**src/rtl/alu_mc.sv**
```systemverilog
// Multi-cycle ALU: single-cycle logic/arith/shift ops plus iterative MUL, DIVU, REMU,
// with registered results and flags presented behind a valid/ready handshake.
module alu_mc #(
    parameter int unsigned WIDTH = 32
) (
    input  logic             clk,
    input  logic             rst_n,
    input  logic             in_valid,
    output logic             in_ready,
    input  logic [WIDTH-1:0] a,
    input  logic [WIDTH-1:0] b,
    input  logic [3:0]       c,
    output logic             out_valid,
    input  logic             out_ready,
    output logic [WIDTH-1:0] out,
    output logic             z,
    output logic             f,
    output logic             v,
    output logic             dz,
    output logic             err
);
    localparam int unsigned SH = $clog2(WIDTH);

    typedef enum logic [1:0] {S_IDLE, S_BUSY, S_EXEC, S_DONE} state_t;

    state_t           state;
    logic [WIDTH-1:0] ra, rb, md, sh, acc;
    logic [3:0]       rc;
    logic [SH-1:0]    cnt;

    logic [WIDTH:0]   rem_sh;
    logic [WIDTH-1:0] rem_diff, acc_nx, sh_nx, md_nx;
    logic [WIDTH-1:0] sum, diff, res;
    logic             undef, vflag, dzflag;

    // One iteration: MUL uses acc as product, sh as multiplier, md as shifted multiplicand.
    // DIVU/REMU use acc as partial remainder and sh as dividend shifting into quotient.
    always_comb begin
        rem_sh   = {acc, sh[WIDTH-1]};
        rem_diff = rem_sh[WIDTH-1:0] - rb;
        acc_nx   = acc;
        sh_nx    = sh;
        md_nx    = md;
        if (rc == 4'd8) begin
            acc_nx = sh[0] ? acc + md : acc;
            sh_nx  = sh >> 1;
            md_nx  = md << 1;
        end else if (rem_sh >= {1'b0, rb}) begin
            acc_nx = rem_diff;
            sh_nx  = {sh[WIDTH-2:0], 1'b1};
        end else begin
            acc_nx = rem_sh[WIDTH-1:0];
            sh_nx  = {sh[WIDTH-2:0], 1'b0};
        end
    end

    always_comb begin
        sum   = ra + rb;
        diff  = ra - rb;
        res   = '0;
        undef = 1'b0;
        case (rc)
            4'd0:    res = ra & rb;
            4'd1:    res = ra | rb;
            4'd2:    res = sum;
            4'd3:    res = ra << rb[SH-1:0];
            4'd4:    res = ra >> rb[SH-1:0];
            4'd5:    res = $signed(ra) >>> rb[SH-1:0];
            4'd6:    res = diff;
            4'd7:    res[0] = $signed(ra) < $signed(rb);
            4'd8:    res = acc;
            4'd9:    res = sh;
            4'd10:   res = acc;
            4'd12:   res = ~(ra | rb);
            default: undef = 1'b1;
        endcase
        vflag = 1'b0;
        if (rc == 4'd2)
            vflag = (ra[WIDTH-1] == rb[WIDTH-1]) && (sum[WIDTH-1] != ra[WIDTH-1]);
        else if (rc == 4'd6)
            vflag = (ra[WIDTH-1] != rb[WIDTH-1]) && (diff[WIDTH-1] != ra[WIDTH-1]);
        dzflag = ((rc == 4'd9) || (rc == 4'd10)) && (rb == '0);
    end

    // Accept and iterative cycles are followed by an EXEC cycle that registers the result.
    always_ff @(posedge clk or negedge rst_n) begin
        if (!rst_n) begin
            state     <= S_IDLE;
            in_ready  <= 1'b1;
            out_valid <= 1'b0;
            out       <= '0;
            z         <= 1'b0;
            f         <= 1'b0;
            v         <= 1'b0;
            dz        <= 1'b0;
            err       <= 1'b0;
            cnt       <= '0;
            ra        <= '0;
            rb        <= '0;
            rc        <= '0;
            md        <= '0;
            sh        <= '0;
            acc       <= '0;
        end else begin
            case (state)
                S_IDLE: begin
                    if (in_valid) begin
                        ra       <= a;
                        rb       <= b;
                        rc       <= c;
                        md       <= a;
                        sh       <= (c == 4'd8) ? b : a;
                        acc      <= '0;
                        in_ready <= 1'b0;
                        if (c >= 4'd8 && c <= 4'd10) begin
                            state <= S_BUSY;
                            cnt   <= SH'(WIDTH - 1);
                        end else begin
                            state <= S_EXEC;
                        end
                    end
                end
                S_BUSY: begin
                    acc <= acc_nx;
                    sh  <= sh_nx;
                    md  <= md_nx;
                    if (cnt == '0)
                        state <= S_EXEC;
                    else
                        cnt <= cnt - 1'b1;
                end
                S_EXEC: begin
                    out       <= res;
                    z         <= (res == '0);
                    f         <= res[WIDTH-1];
                    v         <= vflag;
                    dz        <= dzflag;
                    err       <= undef;
                    out_valid <= 1'b1;
                    state     <= S_DONE;
                end
                S_DONE: begin
                    if (out_ready) begin
                        out_valid <= 1'b0;
                        in_ready  <= 1'b1;
                        state     <= S_IDLE;
                    end
                end
                default: state <= S_IDLE;
            endcase
        end
    end
endmodule
```
**config.mk**
```make
export PLATFORM = ihp-sg13g2
export DESIGN_NAME = alu_mc
export DESIGN_NICKNAME = d
export VERILOG_FILES = /design/src/rtl/alu_mc.sv
export SDC_FILE = /design/constraint.sdc
export NUM_CORES = 1
export LEC_CHECK = 0
export ABC_AREA = 1
export ABC_CLOCK_PERIOD_IN_PS = 2500
export BUFFER_PORTS_ARGS = -buffer_cell sg13g2_buf_4
export CAP_MARGIN = 10
export CORE_MARGIN = 17
export CORE_UTILIZATION = 59
export CTS_BUF_LIST = sg13g2_buf_8
export DETAILED_ROUTE_END_ITERATION = 7
export MAX_ROUTING_LAYER = Metal4
export PLACE_DENSITY = 0.81
export RECOVER_POWER = 50
export SYNTH_ARGS = -nofsm -noshare
export SYNTH_HDL_FRONTEND = slang
export SYNTH_SLANG_ARGS = --single-unit
```
**constraint.sdc**
```tcl
create_clock -name clk -period 2.5 [get_ports clk]
set_input_delay 0.125 -clock clk [delete_from_list [all_inputs] [get_ports clk]]
set_output_delay 0.125 -clock clk [all_outputs]
set_load 0.05 [all_outputs]
```
==> results.sh <==
export IMPL_status="finished, violations left"
export IMPL_violations="negative setup slack"
export IMPL_min_from="b[20]"
export IMPL_grt_pass1_wl_mm=181
export IMPL_fp_dieArea_um2=83300
export IMPL_dp_hpwl_mm=100
export IMPL_syn_area_per_cell_um2=11.0
export IMPL_cts_reportedPaths_clkPinSlew_ns=0.04
export IMPL_metal3WireLength_mm=53.1
export IMPL_critical_path_class="reg -> reg"
export IMPL_drv_cap=0
export IMPL_yosys_warnings=1
export IMPL_worst_setup_path_end_kind="register"
export IMPL_r2r_setup_slack_ns=-0.88
export IMPL_synth_top_area_share_pct=26.8
export IMPL_worstSetupStartpointType="register"
export IMPL_finClkSkew_ns=0.0204
export IMPL_clock_sinks=209
export IMPL_arrival_ns=3.56
export IMPL_postLayoutSetupSlackWorst_ns=-0.885
export IMPL_areaGrowthSynthToFinish_pct=23.3
export IMPL_synth_comb_area_leader="simple AND/OR/NAND/NOR gates"
export IMPL_yosys_cell_count_top_type="nand2_1"
export IMPL_start_util_pct=60.4
export IMPL_ant_nets=0
export IMPL_drc_errors=0
export IMPL_grt_overflow_total=0
export IMPL_drive_above_1_share_pct=12.5
export IMPL_worst_path_max_delay_cell="dfrbpq_2"
export IMPL_critPathMaxFanout=6
export IMPL_reg2reg_depth=37
export IMPL_via_count=28800
export IMPL_nets=4528
export IMPL_grtUsageTotal_pct=25.4
export IMPL_cts_tree="done"
export IMPL_final_util_pct=74.4
export IMPL_wl_metal4_mm=19.5
export IMPL_yosys_top_cells_count="nand2_1, inv_1, o21ai_1, nor2_1, a21oi_1"
export IMPL_reg2reg_from="rb[0]"
export IMPL_wl_mm=123
export IMPL_topRoutingLayerUsed="Metal4"
export IMPL_yosys_area_share_simple_pct=37.1
export IMPL_rows=66
export IMPL_hold_class="in -> reg"
export IMPL_cts_max_level=2
export IMPL_min_period_ns=3.38
export IMPL_min_delay_worst_endpoint="rb[20]"
export IMPL_via_per_inst=6.47
export IMPL_cpPeakStageDelay_ns=0.21
export IMPL_ys_types=37
export IMPL_n_antenna_cell=0
export IMPL_die_x_um=289
export IMPL_rsz0062_at_grt="yes"
export IMPL_cts_buffers=32
export IMPL_portBuffers=110
export IMPL_design_core_area_um2=63300
export IMPL_wl_metal2_mm=50.4
export IMPL_synth_cells=3483
export IMPL_synthMuxAreaShare_pct=1.04
export IMPL_hold_viol=0
export IMPL_clk_path_buf_depth=3
export IMPL_synth_seq_cells=209
export IMPL_yosys_area_top_type="dfrbpq_1"
export IMPL_ios=111
export IMPL_required_ns=2.67
export IMPL_cts_root_buf="buf_8"
export IMPL_drt_iter0_markers=3380
export IMPL_drv_fanout=0
export IMPL_synth_main_ff_cell="dfrbpq_1"
export IMPL_synth_compound_area_share_pct=19.1
export IMPL_grt_pass1_vias=26400
export IMPL_grt_max_degree=9
export IMPL_crit_top_cell="nand3_1"
export IMPL_hold_depth=3
export IMPL_synth_xor_area_share_pct=1.94
export IMPL_timing_slew_headroom_pct=81.2
export IMPL_antenna_found_initial=0
export IMPL_max_clock_freq_mhz=295
export IMPL_dieHeight_um=289
export IMPL_clk_latency_ns=0.29
export IMPL_wl_per_cell_um=27.6
export IMPL_synth_area_um2=38200
export IMPL_yosysSeqAreaShare_pct=26.8
export IMPL_fin_crit_sh_pct=135
export IMPL_n_tap_cell=0
export IMPL_crit_start="rb[0]"
export IMPL_r2r_end="z"
export IMPL_worst_pin_slew_ns=0.473
export IMPL_firstDrtPassIters=5
export IMPL_netlist_top_cells_area="dfrbpq_1, nand2_1, o21ai_1"
export IMPL_slew_viol_final=0
export IMPL_place_gp_congestion=0.828
export IMPL_syn_num_nets=3555
export IMPL_setup_viol=51
cells by family (layout without fill, tap and decap cells):
kind of cell / count (synthesis) / after routing
buf+inv: 683 / 1659
xor+xnor: 51 / 51
simple gates: 1748 / 1748
compound gates: 770 / 770
mux: 22 / 22
flops: 209 / 209
how the worst max path moves through the flow:
stage	end	depth (start not counted)
final	z	37
after global routing	z	37
after CTS	z	38
after detailed placement	z	39
after global placement	z	39
after floorplan	acc[10]	40
layout by cell type (no fill, tap or decap), types with 3 or more instances in the layout:
cell type and n:
buf_1 980, nand2_1 747, inv_1 385, o21ai_1 365, nor2_1 330, nand3_1 252, a21oi_1 245, dfrbpq_1 201
nand2_2 157, buf_4 101, nand2b_1 78, a22oi_1 77, buf_2 69, buf_8 67, a21oi_2 52, xnor2_1 44
nor2_2 34, inv_2 32, nor2b_1 31, mux2_1 22, nand4_1 22, nor4_1 17, a221oi_1 17, and2_1 16
a21o_1 14, nand3b_1 14, dlygate4sd3_1 14, nor3_1 12, and3_1 9, nor3_2 9, nor2b_2 8, dfrbpq_2 8
nand2b_2 7, xor2_1 7, buf_16 4, inv_4 3
metal layers:
layer	track usage [%]	vias to the layer above
Metal5	-	-
Metal4	3.84	0
Metal3	28.6	2677
Metal2	42.8	12800
Metal1	-	13300
critical path: cells and delay by family (launching register included):
family                 cells  cell delay (ns)
and+or+nand+nor           31             2.60
buffers and inverters      4             0.30
DFF                        1             0.21
AOI/OAI and AO/OA          2             0.14
layout make-up:
cell class | instances | area [um2]
clock inverter | 3 | 18.1
fill | 3009 | 16200
multi-input combinational | 2591 | 23200
timing repair buffer | 1201 | 10400
sequential | 209 | 10300
inverter | 421 | 2450
clock buffer | 34 | 802
repair_timing:
item                                   4_1_cts  5_1_grt
setup endpoints to repair                   49       54
resized for setup                           59      112
endpoints found under the hold margin       11        3
setup buffers                               50       45
pin swaps                                   32       60
hold buffers                                11        3
flip-flops by register name, indices dropped and copies added, names as in the netlist:
name       count
z              1
sh            32
md            32
acc           32
out_valid      1
dz             1
state          2
out           32
rb            32
in_ready       1
ra            32
err            1
v              1
rc             4
cnt            5
metrics by stage:
stage	instances	instance area (um2)	hold slack [ns]	setup WS [ns]	setup TNS (ns)
finish	4459	47200	0.0240	-0.885	-33.22
global route	4459	47200	0.000558	-1.07	-43.41
CTS	4428	46600	0.00154	-0.642	-25.80
detailed placement	4330	45000	0.297	-0.797	-28.87
global placement	4330	45000	0.287	-0.831	-21.88
floorplan	3483	38500	0.222	-0.280	-8.39
Power is not shown: default switching activity piles up to over one toggle a cycle in this logic, so the estimate is an artifact.
